## config.mk

```make
export PLATFORM = ihp-sg13g2
export DESIGN_NAME = anu_lsu
export DESIGN_NICKNAME = d
export VERILOG_FILES = /design/src/rtl/anu_pkg.sv /design/src/rtl/anu_lsu_align.sv /design/src/rtl/anu_lsu.sv
export SDC_FILE = /design/constraint.sdc
export NUM_CORES = 1
export LEC_CHECK = 0
export BUFFER_PORTS_ARGS = -buffer_cell sg13g2_buf_4
export CORE_ASPECT_RATIO = 0.8
export CORE_MARGIN = 24
export CORE_UTILIZATION = 45
export DETAILED_ROUTE_END_ITERATION = 8
export PLACE_DENSITY = 0.78
export SLEW_MARGIN = 20
export SYNTH_ARGS = -nofsm -noshare
export SYNTH_HDL_FRONTEND = slang
export SYNTH_SLANG_ARGS = --single-unit
```

## constraint.sdc

```tcl
create_clock -name clk -period 1.5 [get_ports clk]
set_input_delay 0.3 -clock clk [delete_from_list [all_inputs] [get_ports clk]]
set_output_delay 0.3 -clock clk [all_outputs]
set_load 0.03 [all_outputs]
```

## src/rtl/anu_pkg.sv

```systemverilog
// Shared definitions for the anu load/store unit: size encodings, FSM states
// and the byte-enable generator.
package anu_pkg;

  localparam logic [1:0] SZ_NONE = 2'b00;
  localparam logic [1:0] SZ_B    = 2'b01;
  localparam logic [1:0] SZ_H    = 2'b10;
  localparam logic [1:0] SZ_W    = 2'b11;

  typedef enum logic [1:0] {
    LSU_IDLE = 2'b00,
    LSU_REQ  = 2'b01,
    LSU_RESP = 2'b10,
    LSU_DONE = 2'b11
  } lsu_state_t;

  // Byte enables across two adjacent words; the upper nibble is only non-zero
  // for accesses that straddle a word boundary.
  function automatic logic [7:0] size_strb(input logic [1:0] size, input logic [1:0] off);
    logic [7:0] base;
    case (size)
      SZ_B:    base = 8'h01;
      SZ_H:    base = 8'h03;
      SZ_W:    base = 8'h0F;
      default: base = 8'h00;
    endcase
    return base << off;
  endfunction

endpackage

```

## src/rtl/anu_lsu_align.sv

```systemverilog
// Combinational lane steering for anu_lsu: store data/strobes per beat and
// load extraction with sign/zero extension.
module anu_lsu_align
  import anu_pkg::*;
(
  input  logic [1:0]  size,
  input  logic        sgn,
  input  logic [1:0]  off,
  input  logic        split,
  input  logic [31:0] wdata,
  input  logic [31:0] rdata_lo,
  input  logic [31:0] rdata_hi,
  output logic [3:0]  strb_lo,
  output logic [3:0]  strb_hi,
  output logic [31:0] wdata_lo,
  output logic [31:0] wdata_hi,
  output logic [31:0] rdata_ext
);

  logic [7:0]  strb8;
  logic [31:0] wrep;
  logic [31:0] rsh;

  always_comb begin
    strb8   = size_strb(size, off);
    strb_lo = strb8[3:0];
    strb_hi = strb8[7:4];

    case (size)
      SZ_B:    wrep = {4{wdata[7:0]}};
      SZ_H:    wrep = {2{wdata[15:0]}};
      default: wrep = wdata;
    endcase

    // A straddling store needs the data placed at its true byte offset.
    if (split) begin
      {wdata_hi, wdata_lo} = {32'h0, wdata} << {off, 3'b000};
    end else begin
      wdata_lo = wrep;
      wdata_hi = 32'h0;
    end

    rsh = 32'({rdata_hi, rdata_lo} >> {off, 3'b000});
    case (size)
      SZ_B:    rdata_ext = {{24{sgn & rsh[7]}}, rsh[7:0]};
      SZ_H:    rdata_ext = {{16{sgn & rsh[15]}}, rsh[15:0]};
      default: rdata_ext = rsh;
    endcase
  end

endmodule

```

## src/rtl/anu_lsu.sv

```systemverilog
// Multi-cycle load/store unit between the anu core and a handshaked memory bus.
// Define ANU_LSU_MISALIGN_SPLIT_EN to split misaligned accesses into two beats.
//
// state | meaning
// IDLE  | waiting for a core request
// REQ   | mem_req high, holding the beat until mem_gnt
// RESP  | waiting for mem_rvalid of the granted beat
// DONE  | one-cycle rsp_valid, request not re-accepted
module anu_lsu
  import anu_pkg::*;
#(
  parameter int ADDR_W  = 32,
  parameter int TIMEOUT = 255,
  parameter int TO_W    = 8
) (
  input  logic              clk,
  input  logic              rst_n,
  input  logic              req_valid,
  input  logic              req_we,
  input  logic [1:0]        req_size,
  input  logic              req_signed,
  input  logic [ADDR_W-1:0] req_addr,
  input  logic [31:0]       req_wdata,
  output logic              stall,
  output logic              rsp_valid,
  output logic [31:0]       rsp_rdata,
  output logic              rsp_err,
  output logic              mem_req,
  output logic              mem_we,
  output logic [ADDR_W-1:0] mem_addr,
  output logic [3:0]        mem_wstrb,
  output logic [31:0]       mem_wdata,
  input  logic              mem_gnt,
  input  logic              mem_rvalid,
  input  logic [31:0]       mem_rdata
);

`ifdef ANU_LSU_MISALIGN_SPLIT_EN
  localparam bit SPLIT_EN = 1'b1;
`else
  localparam bit SPLIT_EN = 1'b0;
`endif

  localparam bit TO_EN = (TIMEOUT != 0);
  localparam logic [TO_W-1:0] TO_LAST = TO_W'((TIMEOUT != 0) ? TIMEOUT - 1 : 0);

  lsu_state_t state_q, state_d;

  logic [ADDR_W-1:0] addr_q;
  logic [1:0]        off_q, size_q;
  logic              we_q, sgn_q, split_q, beat_q, err_q;
  logic [31:0]       wdata_q, rlo_q, rhi_q;
  logic [TO_W-1:0]   to_cnt_q;

  logic        req_go, req_mis, to_hit;
  logic [3:0]  strb_lo, strb_hi;
  logic [31:0] wdata_lo, wdata_hi, rdata_ext;

  assign req_go  = req_valid && (req_size != SZ_NONE);
  assign req_mis = ((req_size == SZ_H) && req_addr[0]) ||
                   ((req_size == SZ_W) && (req_addr[1:0] != 2'b00));
  assign to_hit  = TO_EN && (to_cnt_q == TO_LAST);

  anu_lsu_align u_align (
    .size      (size_q),
    .sgn       (sgn_q),
    .off       (off_q),
    .split     (split_q),
    .wdata     (wdata_q),
    .rdata_lo  (rlo_q),
    .rdata_hi  (rhi_q),
    .strb_lo   (strb_lo),
    .strb_hi   (strb_hi),
    .wdata_lo  (wdata_lo),
    .wdata_hi  (wdata_hi),
    .rdata_ext (rdata_ext)
  );

  always_ff @(posedge clk or negedge rst_n) begin
    if (!rst_n) state_q <= LSU_IDLE;
    else        state_q <= state_d;
  end

  always_comb begin
    state_d = state_q;
    unique case (state_q)
      LSU_IDLE: if (req_go) state_d = (req_mis && !SPLIT_EN) ? LSU_DONE : LSU_REQ;
      LSU_REQ:  if (mem_gnt) state_d = LSU_RESP;
                else if (to_hit) state_d = LSU_DONE;
      LSU_RESP: if (mem_rvalid) state_d = (split_q && !beat_q) ? LSU_REQ : LSU_DONE;
                else if (to_hit) state_d = LSU_DONE;
      LSU_DONE: state_d = LSU_IDLE;
      default:  state_d = LSU_IDLE;
    endcase
  end

  always_ff @(posedge clk or negedge rst_n) begin
    if (!rst_n) begin
      addr_q   <= '0;
      off_q    <= 2'b00;
      size_q   <= SZ_NONE;
      we_q     <= 1'b0;
      sgn_q    <= 1'b0;
      split_q  <= 1'b0;
      beat_q   <= 1'b0;
      err_q    <= 1'b0;
      wdata_q  <= 32'h0;
      rlo_q    <= 32'h0;
      rhi_q    <= 32'h0;
      to_cnt_q <= '0;
    end else begin
      case (state_q)
        LSU_IDLE: if (req_go) begin
          addr_q   <= {req_addr[ADDR_W-1:2], 2'b00};
          off_q    <= req_addr[1:0];
          size_q   <= req_size;
          we_q     <= req_we;
          sgn_q    <= req_signed;
          wdata_q  <= req_wdata;
          split_q  <= req_mis && SPLIT_EN;
          err_q    <= req_mis && !SPLIT_EN;
          beat_q   <= 1'b0;
          rlo_q    <= 32'h0;
          rhi_q    <= 32'h0;
          to_cnt_q <= '0;
        end
        LSU_REQ: begin
          if (mem_gnt) to_cnt_q <= '0;
          else if (to_hit) begin
            err_q    <= 1'b1;
            to_cnt_q <= '0;
          end else to_cnt_q <= to_cnt_q + TO_W'(1);
        end
        LSU_RESP: begin
          if (mem_rvalid) begin
            to_cnt_q <= '0;
            if (beat_q) rhi_q <= mem_rdata;
            else        rlo_q <= mem_rdata;
            if (split_q && !beat_q) begin
              beat_q <= 1'b1;
              addr_q <= addr_q + ADDR_W'(4);
            end
          end else if (to_hit) begin
            err_q    <= 1'b1;
            to_cnt_q <= '0;
          end else to_cnt_q <= to_cnt_q + TO_W'(1);
        end
        default: to_cnt_q <= '0;
      endcase
    end
  end

  // stall is gated by rst_n so every output reads 0 while reset is held.
  always_comb begin
    stall     = rst_n && (((state_q == LSU_IDLE) && req_go) ||
                          (state_q == LSU_REQ) || (state_q == LSU_RESP));
    mem_req   = (state_q == LSU_REQ);
    mem_we    = mem_req && we_q;
    mem_addr  = mem_req ? addr_q : '0;
    mem_wstrb = mem_req ? (beat_q ? strb_hi : strb_lo) : 4'h0;
    mem_wdata = mem_we ? (beat_q ? wdata_hi : wdata_lo) : 32'h0;
    rsp_valid = (state_q == LSU_DONE);
    rsp_err   = rsp_valid && err_q;
    rsp_rdata = (rsp_valid && !err_q && !we_q) ? rdata_ext : 32'h0;
  end

endmodule

```

# --- Word-level counts from Yosys, hierarchy flattened ---
# Index checks and enable logic that the tools add are counted.
word_totals:
  inputBits: 105
  output_inout_bits: 105
  reg_bits: 146
  wordCells: 93
classes:
  reduce_logical: 24
  eq_ne: 15
  n_addsub: 1
  bitwise_logic: 3
  muxes: 36
  n_shift: 2
ops:
  columns: ["cell", "count"]
  rows:
  - ["$mux W32", 11]
  - ["$pmux W32 S2", 4]
  - ["$shr A64 B5 Y32", 1]
  - ["$mux W8", 4]
  - ["$pmux W8 S3", 1]
  - ["$reduce_and A4 Y1", 4]
  - ["$eq A2 B2 Y1 const B", 6]
  - ["$ne A2 B2 Y1 const B", 6]
  - ["$pmux W4 S3", 1]
  - ["$mux W2", 5]
  - ["$logic_and A1 B1 Y1", 9]
  - ["$add A8 B1 Y8 const B", 1]
  - ["$eq A8 B8 Y1 const B", 1]
  - ["$mux W4", 2]
  - ["$pmux W2 S4", 1]
  - ["$shl A4 B2 Y8", 1]
  - ["$mux W1", 6]
  - ["$reduce_bool A2 Y1", 3]
  - ["$eq A2 B1 Y1 const B", 2]
  - ["$logic_or A1 B1 Y1", 3]
  - ["$pmux W1 S3", 1]
  - ["$reduce_bool A3 Y1", 1]
  - ["$and A1 B1 Y1", 2]
  - ["$logic_not A1 Y1", 2]
  - ["other kinds (3)", 3]

# --- Logic depth before layout (Yosys ltp) ---
# Gate-level depths: netlist of the first run.
logic_depth:
  depth_word: 6
  mapped_depth: 8
  mapped_depth_nobuf: 5

# --- Cells and area by module ---
# Synthesis of the first run repeated with hierarchy kept, for this count alone.
unflattened:
  cells_unflattened: 893
  area_unflattened_um2: 16093.1
by_module_without_submodules:
  columns: ["mod", "area_each_um2", "cells_each", "instances", "seq_area_each_um2"]
  rows:
  - ["anu_lsu", 11563.2, 548, 1, 7005.4]
  - ["anu_lsu_align", 4529.9, 345, 1, 0.0]

# --- Worst setup path before layout of the first run ---
# OpenSTA, ideal clock, no wires.
synth_path:
  path_type: "reg-to-output"
  from: "reg state_q[1]"
  to: "out rsp_rdata[21]"
  n_path_buf: 4
  required_time_ps: 1200
  path_slack_ps: 100
  path_stages_with_launch: 9
  t_arrival_ps: 1100
  path_cell_list: "dfrbpq_1 -> buf_4 -> nand2_2 -> or3_1 -> buf_4 -> or2_1 -> buf_2 -> buf_4 -> o21ai_1"
synth_via:
  elab_chain_len: 4
synth_rtl:
  columns: ["item", "line", "source"]
  rows:
  - ["start, declared", "anu_lsu.sv:47", "lsu_state_t state_q, state_d;"]
  - ["start signal, assigned", "anu_lsu.sv:81", "else state_q <= state_d;"]
  - ["$eq A2 B2 Y1", "anu_lsu.sv:162", "rsp_valid = (state_q == LSU_DONE);"]
  - ["$logic_and A1 B1 Y1 (2 in series)", "anu_lsu.sv:164", "rsp_rdata = (rsp_valid && !err_q && !we_q) ? rdata_ext : 32'h0;"]
  - ["$mux W32", "anu_lsu.sv:164", null]
  - ["end, declared", "anu_lsu.sv:26", "output logic [31:0] rsp_rdata,"]
# No other way between the ends.

# --- Final worst setup path of the first run ---
layout_path:
  from: "reg off_q[1]"
  to: "out rsp_rdata[16]"
layout_via:
  elab_chain_len: 4
  word_cells_on_any_way: 5
  classes_between: "1 x shift; 2 x mux; 2 x bitwise"
layout_rtl:
  columns: ["item", "line", "source"]
  rows:
  - ["start, declared", "anu_lsu.sv:50", "logic [1:0] off_q, size_q;"]
  - ["start signal, assigned", "anu_lsu.sv:115", "off_q <= req_addr[1:0];"]
  - ["$shr A64 B5 Y32 *", "anu_lsu_align.sv:43", "rsh = 32'({rdata_hi, rdata_lo} >> {off, 3'b000});"]
  - ["$and A1 B1 Y1 (on tied branches)", "anu_lsu_align.sv:46, anu_lsu_align.sv:45", null]
  - ["$pmux W32 S2 *", "anu_lsu_align.sv:44", "case (size)"]
  - ["$mux W32 *", "anu_lsu.sv:164", null]
# Mark *: on every way between the ends. The rest lies on a longest branch, timed or not.

==> impl_metrics.env, run 1 <==
export IMPL_worst_ir_drop_vdd_mv=15.90
export IMPL_cpLargestDelayFamily="buffers and inverters"
export IMPL_vias_in_the_first_global_route=6806
export IMPL_gp_congestion=0.5475
export IMPL_routed_via_density=6.213
export IMPL_global_route_usage_total=0.09792
export IMPL_worst_path_largest_cell_delay_ps=210
export IMPL_timing_setup_critical_path_class="reg -> out"
export IMPL_clock_skew_ps=3.724
export IMPL_postSynthAreaPerCell_um2=18.71
export IMPL_fp_dieW_um=240.5
export IMPL_cts_max_level=5
export IMPL_total_leakage_power_nw=803.7
export IMPL_pin_count_of_the_biggest_net_entering_global_routing=17
export IMPL_slowest_stage="sg13g2_dfrbpq_2"
export IMPL_powerDensity_nw_per_um2=1029
export IMPL_cts_made_buffers=49
export IMPL_master_cell_of_the_clock_root_buffer="sg13g2_buf_8"
export IMPL_worst_r2r_path_depth=7
export IMPL_fillCellCount=1169
export IMPL_post_drt_wl_per_cell_um=35.13
export IMPL_dp_final_hpwl_um=26780
export IMPL_layout_area_seq_um2=6624
export IMPL_tritoncts_num_sinks=135
export IMPL_setup_worst_path_end_class="output port"
export IMPL_worstSetupStartpointType="flip-flop"
export IMPL_first_iter_violations=386
export IMPL_grt_overflow=0
export IMPL_hold_viol=0
export IMPL_cts_tree="built"
export IMPL_netlist_top_cells_area="sg13g2_dfrbpq_1, sg13g2_mux2_1, sg13g2_mux4_1"
export IMPL_synth_top_cells_by_count="sg13g2_dfrbpq_1, sg13g2_mux2_1, sg13g2_o21ai_1, sg13g2_nand2_1, sg13g2_nand3_1"
export IMPL_total_detailed_routing_wirelength_um=37870
export IMPL_floorplan_tapcells=0
export IMPL_post_synth_instance_area_um2=13340
export IMPL_die_area_um2=48580
export IMPL_worst_max_slew_margin_expressed_relative_to_the_limit=0.8520
export IMPL_worstPathArrival_ps=1460
export IMPL_final_min_period_over_clock_period=1.172
export IMPL_dr_total_vias=6698
export IMPL_ios=210
export IMPL_post_synth_top_count_cell="sg13g2_dfrbpq_1"
export IMPL_crit_top_cell="sg13g2_buf_8"
export IMPL_max_freq_mhz=568.9
export IMPL_period_needed_ps=1758
export IMPL_grt_setup_unrepaired="yes"
export IMPL_failing_checks="max-fanout violations, negative setup slack"
export IMPL_max_clock_path_buffers=3
export IMPL_placed_cells=977
export IMPL_synth_top_flop_cell="sg13g2_dfrbpq_1"
export IMPL_worst_hold_startpoint="mem_rdata[31]"
export IMPL_ff2ff_setup_slack_ps=150
export IMPL_fanout_violations=1
export IMPL_netlist_cell_type_count=35
export IMPL_final_cells=1078
export IMPL_remaining_antenna_violation_count=0
export IMPL_design_core_area_um2=29100
export IMPL_ratio_of_cells_with_drive_above_1_in_the_final_layout=0.3831
export IMPL_crit_reg2reg_launch="state_q[0]$_DFFE_PN0P_"
export IMPL_drcViolationCount=0
export IMPL_setup_viol_count_final=80
export IMPL_final_critical_path_setup_slack_ps=-257.7
export IMPL_placed_cell_area_um2=16690
export IMPL_floorplan_die_height_um=202.0
export IMPL_run_status="finished, violations left"
export IMPL_initial_core_utilization=0.4584
export IMPL_path_cells="mux2_1 > and4_1 > a221oi_1 > buf_8 > buf_8 > o21ai_1 > buf_4"
export IMPL_drt_first_pass_iters=4
export IMPL_hold_path_cell_count=3
export IMPL_timing_critical_path_required_ps=1200
export IMPL_crit_reg2reg_capture="addr_q[10]$_DFFE_PN0P_"
export IMPL_fp_row_count=40
export IMPL_synthCells=713
export IMPL_n_antenna_cell=0
export IMPL_design_power_total_mw=20.74
export IMPL_fin_nets=1178
export IMPL_io_buffer_count=207
export IMPL_worst_path_buf_inv=3
export IMPL_multi_input_comb_area_um2=6075
export IMPL_worst_skew_pair_late_latency_ps=370
export IMPL_grt_pass1_wl_um=53770
export IMPL_whs_endpoint="rlo_q[31]$_DFFE_PN0P_"
export IMPL_count_of_synthesis_stage_warnings_from_yosys=1
export IMPL_drv_slew=0
export IMPL_seq_area_frac_synth=0.4957
export IMPL_yosysTopAreaCellShare=0.4957
export IMPL_finish_instance_area_um2=20160
export IMPL_grt_antenna_before_repair=0
export IMPL_path_class_of_the_lowest_slack_min_delay_path="in -> reg"
export IMPL_max_cap_viol_count=0
export IMPL_crit_path_max_fanout=5
export IMPL_layout_area_overhead_vs_synth_pct=51.12
export IMPL_worst_slew_pin_transition_ps=371.2
export IMPL_summed_negative_setup_slack_over_all_endpoints_ps=-10010
export IMPL_synth_top_area_cell="sg13g2_dfrbpq_1"
export IMPL_ys_ff_latch=135
export IMPL_path_clk_slew_ps=20
-- stage by stage --
| step | setup WS (ps) | util | hold slack, ps |
|---|---|---|---|
| after CTS | -201.9 | 0.6674 | 84.85 |
| final | -257.7 | 0.6928 | 100.9 |
| after global routing | -301.6 | 0.6928 | 79.30 |
| after global placement | 73.79 | 0.5736 | 269.6 |
| after detailed placement | -11.30 | 0.5736 | 272.3 |
| after floorplan | 99.60 | - | 256.7 |
-- tightest hold or removal path, cell delays in order --
cell,delay [ps]
sg13g2_buf_4,60
sg13g2_nand3_1,30
sg13g2_o21ai_1,40
-- area by class of cell --
type / instances / area share
timing repair buffer: 371 / 0.2815
clock inverter: 7 / 0.001890
clock buffer: 49 / 0.07460
tie: 2 / 0.0007199
sequential: 135 / 0.3286
multi-input combinational: 473 / 0.3013
inverter: 41 / 0.01143
-- worst max-delay path by stage --
stage / cells past startpoint / slack (ps) / to / start
detailed placement: 7 / -10 / rsp_rdata[27] / off_q[1]$_DFFE_PN0P_
finish: 7 / -260 / rsp_rdata[16] / off_q[1]$_DFFE_PN0P_
global route: 8 / -300 / rsp_rdata[16] / state_q[1]$_DFFE_PN0P_
global placement: 7 / 70 / rsp_rdata[21] / off_q[1]$_DFFE_PN0P_
floorplan: 8 / 100 / rsp_rdata[21] / state_q[1]$_DFFE_PN0P_
CTS: 7 / -200 / rsp_rdata[27] / off_q[1]$_DFFE_PN0P_
-- registers in the layout (all words and copies together) (netlist names) --
signal    count
rlo_q        32
wdata_q      32
addr_q       30
rhi_q        24
to_cnt_q      8
off_q         2
size_q        2
state_q       2
err_q         1
sgn_q         1
we_q          1
-- per-layer routing --
| metal | GRT usage | vias up | wire [µm] |
|---|---|---|---|
| Metal1 | - | 3306 | - |
| Metal2 | 0.2525 | 3188 | 20790 |
| Metal3 | 0.1468 | 204 | 15270 |
| Metal4 | 0.003625 | 0 | 1803 |
| Metal5 | 0 | - | 0 |
-- report_power, final --
group,total [mW],internal [mW],switching [mW]
registers,7.72,6.84,0.873
clock network,4.51,3.17,1.34
logic,8.51,4.81,3.69
-- cell usage in the layout, fill, tap and decap left out, types with 2 or more instances in the layout --
master           instances
sg13g2_buf_4           145
sg13g2_buf_8           138
sg13g2_dfrbpq_1        129
sg13g2_mux2_1           84
sg13g2_buf_1            82
sg13g2_o21ai_1          72
sg13g2_nand2_1          51
sg13g2_inv_1            46
sg13g2_nand3_1          43
sg13g2_and2_1           38
sg13g2_buf_2            35
sg13g2_nor2b_1          30
sg13g2_mux4_1           28
sg13g2_a21oi_2          24
sg13g2_nand2_2          20
sg13g2_buf_16           20
sg13g2_nor2_1           13
sg13g2_nand2b_1         11
sg13g2_a21oi_1          11
sg13g2_nor2b_2           8
sg13g2_nor2_2            7
sg13g2_dfrbpq_2          6
sg13g2_or3_1             5
sg13g2_and2_2            4
sg13g2_nor3_1            4
sg13g2_and4_1            3
sg13g2_nand3b_1          3
sg13g2_xnor2_1           2
sg13g2_nor3_2            2
sg13g2_tielo             2
-- logic make-up (layout without fill, tap and decap cells) --
group / count (synthesis) / in the layout / synth area share
simple gates: 248 / 248 / 0.1647
flops: 135 / 135 / 0.4957
mux: 112 / 112 / 0.1942
compound gates: 110 / 110 / 0.07561
buf+inv: 104 / 468 / 0.06596
xor+xnor: 3 / 3 / 0.003264
other cells: 1 / 2 / 0.0005440
-- timing repair --
item,4_1_cts,5_1_grt
setup endpoints to repair,98,98
gates resized for setup,158,84
setup buffers,31,18
pin swaps,31,15
hold buffers,0,0
endpoints found under the hold margin,0,0
(Power assumes the default switching activity.)
==> run 2, diff against run 1 <==
--- a/config.mk
+++ b/config.mk
@@ -10,8 +10,9 @@
 export CORE_MARGIN = 24
 export CORE_UTILIZATION = 45
 export DETAILED_ROUTE_END_ITERATION = 8
-export PLACE_DENSITY = 0.78
+export PLACE_DENSITY = 0.76
 export SLEW_MARGIN = 20
 export SYNTH_ARGS = -nofsm -noshare
 export SYNTH_HDL_FRONTEND = slang
+export SYNTH_HIERARCHICAL = 1
 export SYNTH_SLANG_ARGS = --single-unit
==> run 2 against run 1 <==
The run still ends with max-fanout violations, negative setup slack unresolved. Combinational power grew 11%. Worst hold slack lost 7.4 ps. Synthesized area grew 13%. First-iteration DRC count shrank 5.7%.
==> impl_metrics.env, run 2 <==
export IMPL_run_status="finished, violations left"
export IMPL_failing_checks="max-fanout violations, negative setup slack"
export IMPL_final_critical_path_setup_slack_ps=-286.1
export IMPL_max_freq_mhz=559.9
export IMPL_cts_made_buffers=49
export IMPL_post_drt_wl_per_cell_um=33.28
export IMPL_fin_nets=1258
export IMPL_hold_viol=0
export IMPL_postCtsHoldBufs=0
export IMPL_fp_row_count=42
export IMPL_ios=210
export IMPL_clock_skew_ps=6.831
export IMPL_first_iter_violations=364
export IMPL_dr_total_vias=7051
export IMPL_design_power_total_mw=21.44
export IMPL_largestRegisters="rlo_q: 32 flops, wdata_q: 32 flops, addr_q: 30 flops"
export IMPL_initial_core_utilization=0.4638
export IMPL_grt_pass1_wl_um=56120
export IMPL_final_core_utilization=0.6619
export IMPL_fanout_violations=1
export IMPL_fp_dieW_um=252.5
export IMPL_cts_max_level=5
export IMPL_hold_ws_ps=93.53
export IMPL_total_detailed_routing_wirelength_um=38540
export IMPL_global_route_usage_total=0.09183
export IMPL_cts_tree="built"
export IMPL_floorplan_die_height_um=211.6
export IMPL_design_core_area_um2=32460
export IMPL_ratio_of_cells_with_drive_above_1_in_the_final_layout=0.3420
export IMPL_final_cells=1158
export IMPL_n_antenna_cell=0
export IMPL_setup_viol_count_final=58
export IMPL_worst_ir_drop_vdd_mv=12.74
export IMPL_post_synth_instance_area_um2=15060
export IMPL_timing_setup_critical_path_class="reg -> out"
export IMPL_worst_max_slew_margin_expressed_relative_to_the_limit=0.8226
export IMPL_grt_antenna_before_repair=0
export IMPL_vias_in_the_first_global_route=7485
export IMPL_final_cell_mix="sg13g2_buf_4, sg13g2_buf_8, sg13g2_dfrbpq_1"
export IMPL_max_clock_path_buffers=3
export IMPL_timing_critical_path_required_ps=1200
export IMPL_period_needed_ps=1786
export IMPL_total_leakage_power_nw=928.2
export IMPL_io_buffer_count=207
export IMPL_final_min_period_over_clock_period=1.191
export IMPL_worstSetupStartpointType="flip-flop"
export IMPL_layout_cells_most_common="sg13g2_buf_4"
export IMPL_worstPathArrival_ps=1490
export IMPL_drcViolationCount=0
export IMPL_placed_cells=1078
export IMPL_dp_final_hpwl_um=29450
export IMPL_count_of_synthesis_stage_warnings_from_yosys=4
export IMPL_grt_overflow=0
export IMPL_preCtsSetupSlack_ps=7.581
export IMPL_worst_slew_pin_transition_ps=444.9
export IMPL_path_class_of_the_lowest_slack_min_delay_path="in -> reg"
export IMPL_remaining_antenna_violation_count=0
export IMPL_crit_path_max_fanout=8
export IMPL_max_cap_viol_count=0
export IMPL_postSynthAreaPerCell_um2=18.36
export IMPL_setup_worst_path_end_class="output port"
export IMPL_worst_skew_pair_late_latency_ps=370
export IMPL_synthCells=820
export IMPL_pin_count_of_the_biggest_net_entering_global_routing=26
export IMPL_tritoncts_num_sinks=135
export IMPL_drv_slew=0
export IMPL_master_cell_of_the_clock_root_buffer="sg13g2_buf_8"
export IMPL_layout_area_overhead_vs_synth_pct=42.69
export IMPL_drt_first_pass_iters=5
export IMPL_routed_via_density=6.089
export IMPL_powerDensity_nw_per_um2=997.7
export IMPL_gp_congestion=0.6001
export IMPL_path_clk_slew_ps=20
export IMPL_die_area_um2=53440
export IMPL_floorplan_tapcells=0
export IMPL_grt_setup_unrepaired="yes"
## run 2: changes by cell type in the layout (fill, tap and decap cells not counted), moves of 9 or more
cell and delta:
sg13g2_and2_1 +69, sg13g2_nand2_1 +40, sg13g2_nand3_1 -37, sg13g2_inv_1 -31
sg13g2_mux2_1 +21, sg13g2_a21oi_2 -15, sg13g2_o21ai_1 +13, sg13g2_a21oi_1 +12
sg13g2_buf_16 +10, sg13g2_a21o_1 +9, sg13g2_buf_4 -9
## run 2: worst max-delay path: stages, from the launching register on
cell and delay, ps:
sg13g2_dfrbpq_2 200, sg13g2_mux4_1 230, sg13g2_nand3_1 110, sg13g2_buf_1 90, sg13g2_mux2_2 170, sg13g2_buf_8 110
sg13g2_nand2_2 30, sg13g2_and2_1 100, sg13g2_buf_8 90
## run 2: final cells by class
type,instances,area [µm²]
clock buffers,49,1504
clock inverters,7,38.10
fillers,1487,10980
inverters,9,50.80
multi-input cells,597,7408
flip-flops and latches,135,6626
tie cells,3,21.77
repair buffers,358,5837
## run 2: repair_timing
| item | CTS | global route |
|---|---|---|
| pin swaps | 21 | 30 |
| cloned | 0 | 0 |
| setup buffers | 16 | 13 |
| gates resized for setup | 126 | 89 |
| setup endpoints to repair | 100 | 97 |
## run 2: worst paths after layout
check | startpoint | endpoint | slack (ps) | depth (start not counted)
worst min-delay path | mem_rdata[5] | rlo_q[5]$_DFFE_PN0P_ | 90 | 3
min in group asynchronous | rst_n | addr_q[4]$_DFFE_PN0P_ | 260 | 2
worst max-delay path | off_q[0]$_DFFE_PN0P_ | rsp_rdata[18] | -290 | 8
worst max register to register | state_q[1]$_DFFE_PN0P_ | addr_q[9]$_DFFE_PN0P_ | 130 | 6
max in group asynchronous | rst_n | rlo_q[12]$_DFFE_PN0P_ | 820 | 4
worst min register to register | rhi_q[23]$_DFFE_PN0P_ | rhi_q[23]$_DFFE_PN0P_ | 280 | 1
## run 2: routing by layer
metal | global-route usage | part of all wire | wire [µm]
Metal2 | 0.2153 | 0.51 | 19810
Metal3 | 0.1572 | 0.46 | 17870
Metal4 | 0.0008958 | 0.022 | 829
Metal5 | 0 | 0.00070 | 27
## run 2: power breakdown
group	switching [mW]	total, mW	internal [mW]
sequential	0.854	7.49	6.64
clock	1.34	4.52	3.17
combinational	3.92	9.43	5.51
total	6.11	21.4	15.3
## run 2: through the flow
step	area [µm²]	setup TNS (ps)
after floorplan	15070	0
after detailed placement	18120	0
after global routing	21490	-17490
final	21490	-10950
after CTS	20640	-11340
after global placement	18120	0
==> run 3, diff against run 2 <==
--- a/config.mk
+++ b/config.mk
@@ -5,6 +5,7 @@
 export SDC_FILE = /design/constraint.sdc
 export NUM_CORES = 1
 export LEC_CHECK = 0
+export ABC_AREA = 1
 export BUFFER_PORTS_ARGS = -buffer_cell sg13g2_buf_4
 export CORE_ASPECT_RATIO = 0.8
 export CORE_MARGIN = 24
==> run 3 against run 2 <==
The flow still finishes with violations (max-fanout violations, negative setup slack). Combinational power grew 9%. Final cell count grew 20%. Clock power is essentially flat. Die area shrank 1.2%. Final area grew 2.1%. Utilization grew 2.0 points. Setup slack is essentially flat. Largest power group unchanged.
==> impl_metrics.env, run 3 <==
export IMPL_dp_final_hpwl_um=30550
export IMPL_fanout_violations=1
export IMPL_grt_overflow=0
export IMPL_clock_skew_ps=6.133
export IMPL_worst_ir_drop_vdd_mv=30.85
export IMPL_summed_negative_setup_slack_over_all_endpoints_ps=-10440
export IMPL_master_cell_of_the_clock_root_buffer="sg13g2_buf_8"
export IMPL_dr_wl_metal3_um=19970
export IMPL_tritoncts_num_sinks=135
export IMPL_max_freq_mhz=560.0
export IMPL_grt_setup_unrepaired="yes"
export IMPL_io_buffer_count=207
export IMPL_total_detailed_routing_wirelength_um=40600
export IMPL_largestRegisters="rlo_q: 32 flops, wdata_q: 32 flops, addr_q: 30 flops"
export IMPL_worstSetupStartpointType="flip-flop"
export IMPL_hold_viol=0
export IMPL_initial_core_utilization=0.4614
export IMPL_cts_made_buffers=49
export IMPL_drcViolationCount=0
export IMPL_final_critical_path_setup_slack_ps=-285.7
export IMPL_postCtsHoldBufs=0
export IMPL_postSynthAreaPerCell_um2=14.46
export IMPL_post_synth_instance_area_um2=14840
export IMPL_worstPathArrival_ps=1490
export IMPL_remaining_antenna_violation_count=0
export IMPL_setup_worst_path_end_class="output port"
export IMPL_drv_slew=0
export IMPL_vias_in_the_first_global_route=8379
export IMPL_grt_antenna_before_repair=0
export IMPL_detailroute_wirelength_metal4_um=1067
export IMPL_layout_area_overhead_vs_synth_pct=47.88
export IMPL_floorplan_die_height_um=210.4
export IMPL_fp_row_count=42
export IMPL_dr_total_vias=8074
export IMPL_gp_congestion=0.5854
export IMPL_synthCells=1026
export IMPL_final_core_utilization=0.6822
export IMPL_timing_setup_critical_path_class="reg -> out"
export IMPL_timing_critical_path_required_ps=1200
export IMPL_drt_first_pass_iters=4
export IMPL_first_iter_violations=415
export IMPL_period_needed_ps=1786
export IMPL_crit_path_max_fanout=8
export IMPL_failing_checks="max-fanout violations, negative setup slack"
export IMPL_path_clk_slew_ps=30
export IMPL_powerDensity_nw_per_um2=1030
export IMPL_post_drt_wl_per_cell_um=29.17
export IMPL_n_antenna_cell=0
export IMPL_design_core_area_um2=32160
export IMPL_max_clock_path_buffers=3
export IMPL_layout_cells_most_common="sg13g2_nand2_1"
export IMPL_die_area_um2=52810
export IMPL_finish_instance_area_um2=21940
export IMPL_cts_max_level=5
export IMPL_worst_skew_pair_late_latency_ps=370
export IMPL_global_route_usage_total=0.09683
export IMPL_routed_metal2_length_um=19530
export IMPL_pin_count_of_the_biggest_net_entering_global_routing=22
export IMPL_fp_dieW_um=251.0
export IMPL_count_of_synthesis_stage_warnings_from_yosys=4
export IMPL_worst_max_slew_margin_expressed_relative_to_the_limit=0.7913
export IMPL_routed_via_density=5.800
export IMPL_ios=210
export IMPL_run_status="finished, violations left"
export IMPL_grt_pass1_wl_um=58860
export IMPL_final_min_period_over_clock_period=1.190
export IMPL_floorplan_tapcells=0
export IMPL_max_cap_viol_count=0
export IMPL_fin_nets=1492
export IMPL_total_leakage_power_nw=877.7
export IMPL_ratio_of_cells_with_drive_above_1_in_the_final_layout=0.3527
export IMPL_worst_slew_pin_transition_ps=523.2
export IMPL_cts_tree="built"
export IMPL_path_class_of_the_lowest_slack_min_delay_path="in -> reg"
export IMPL_setup_viol_count_final=68
export IMPL_final_cell_mix="sg13g2_nand2_1, sg13g2_buf_4, sg13g2_buf_8"
export IMPL_placed_cell_area_um2=18080
## run 3: cell count changes in the layout (fill, tap and decap cells not counted), sizes merged, moves of 4 or more
cell / before / now
a21o: 10 / 0
a21oi: 32 / 49
and2: 117 / 8
buf: 407 / 426
inv: 16 / 94
mux2: 107 / 64
mux4: 32 / 0
nand2: 106 / 208
nand2b: 18 / 7
nand3: 6 / 106
nor2: 24 / 54
nor2b: 29 / 127
o21ai: 85 / 89
## run 3: what timing repair did
item | 4_1_cts | 5_1_grt
setup endpoints to repair | 96 | 91
setup buffers | 32 | 17
gates resized for setup | 189 | 123
pin swaps | 32 | 22
## run 3: critical path: stages, from the launching register on
cell and delay [ps]:
sg13g2_dfrbpq_2 260, sg13g2_buf_8 120, sg13g2_buf_1 120, sg13g2_a21oi_1 100, sg13g2_o21ai_1 100, sg13g2_nand3_1 140
sg13g2_nand2_1 60, sg13g2_nor2b_2 130, sg13g2_buf_8 100
## run 3: final timing paths
path	to	depth (start not counted)	slack, ps	from
worst max-delay path	rsp_rdata[11]	8	-290	off_q[0]$_DFFE_PN0P_
worst min-delay path	rlo_q[21]$_DFFE_PN0P_	3	100	mem_rdata[21]
worst min register to register	rhi_q[21]$_DFFE_PN0P_	1	270	rhi_q[21]$_DFFE_PN0P_
min in group asynchronous	wdata_q[4]$_DFFE_PN0P_	2	310	rst_n
worst max register to register	rlo_q[24]$_DFFE_PN0P_	8	310	state_q[0]$_DFFE_PN0P_
max in group asynchronous	rhi_q[19]$_DFFE_PN0P_	3	780	rst_n
## run 3: power breakdown
| group | total, mW | internal [mW] | switching, mW |
|---|---|---|---|
| Combinational | 10.3 | 5.62 | 4.72 |
| Clock | 4.55 | 3.17 | 1.38 |
| Sequential | 7.71 | 6.84 | 0.863 |
| Total | 22.6 | 15.6 | 6.96 |
## run 3: per-layer routing
layer,global-route usage,vias to the layer above,share of wire
Metal2,0.2114,3724,0.48
Metal1,-,4146,-
Metal3,0.1783,202,0.49
Metal5,0,-,0.00086
Metal4,0,2,0.026
## run 3: area by class of cell
class / instances / area [µm²]
fillers: 1472 / 10220
clock buffers: 49 / 1504
clock inverters: 7 / 38.10
flip-flops and latches: 135 / 6624
multi-input cells: 731 / 7334
inverters: 87 / 515.3
repair buffers: 377 / 5880
tie cells: 6 / 43.55
## run 3: per-stage QoR
stage / cells / power (mW) / setup WS [ps] / hold slack (ps)
3_3_place_gp: 1290 / 15.15 / -6.136 / 266.3
6_report: 1392 / 22.60 / -285.7 / 95.72
4_1_cts: 1377 / 21.25 / -262.4 / 73.68
2_1_floorplan: 1031 / 12.83 / 122.1 / 255.6
3_5_place_dp: 1290 / 15.30 / -30.61 / 268.1
5_1_grt: 1392 / 23.66 / -390.0 / 65.40
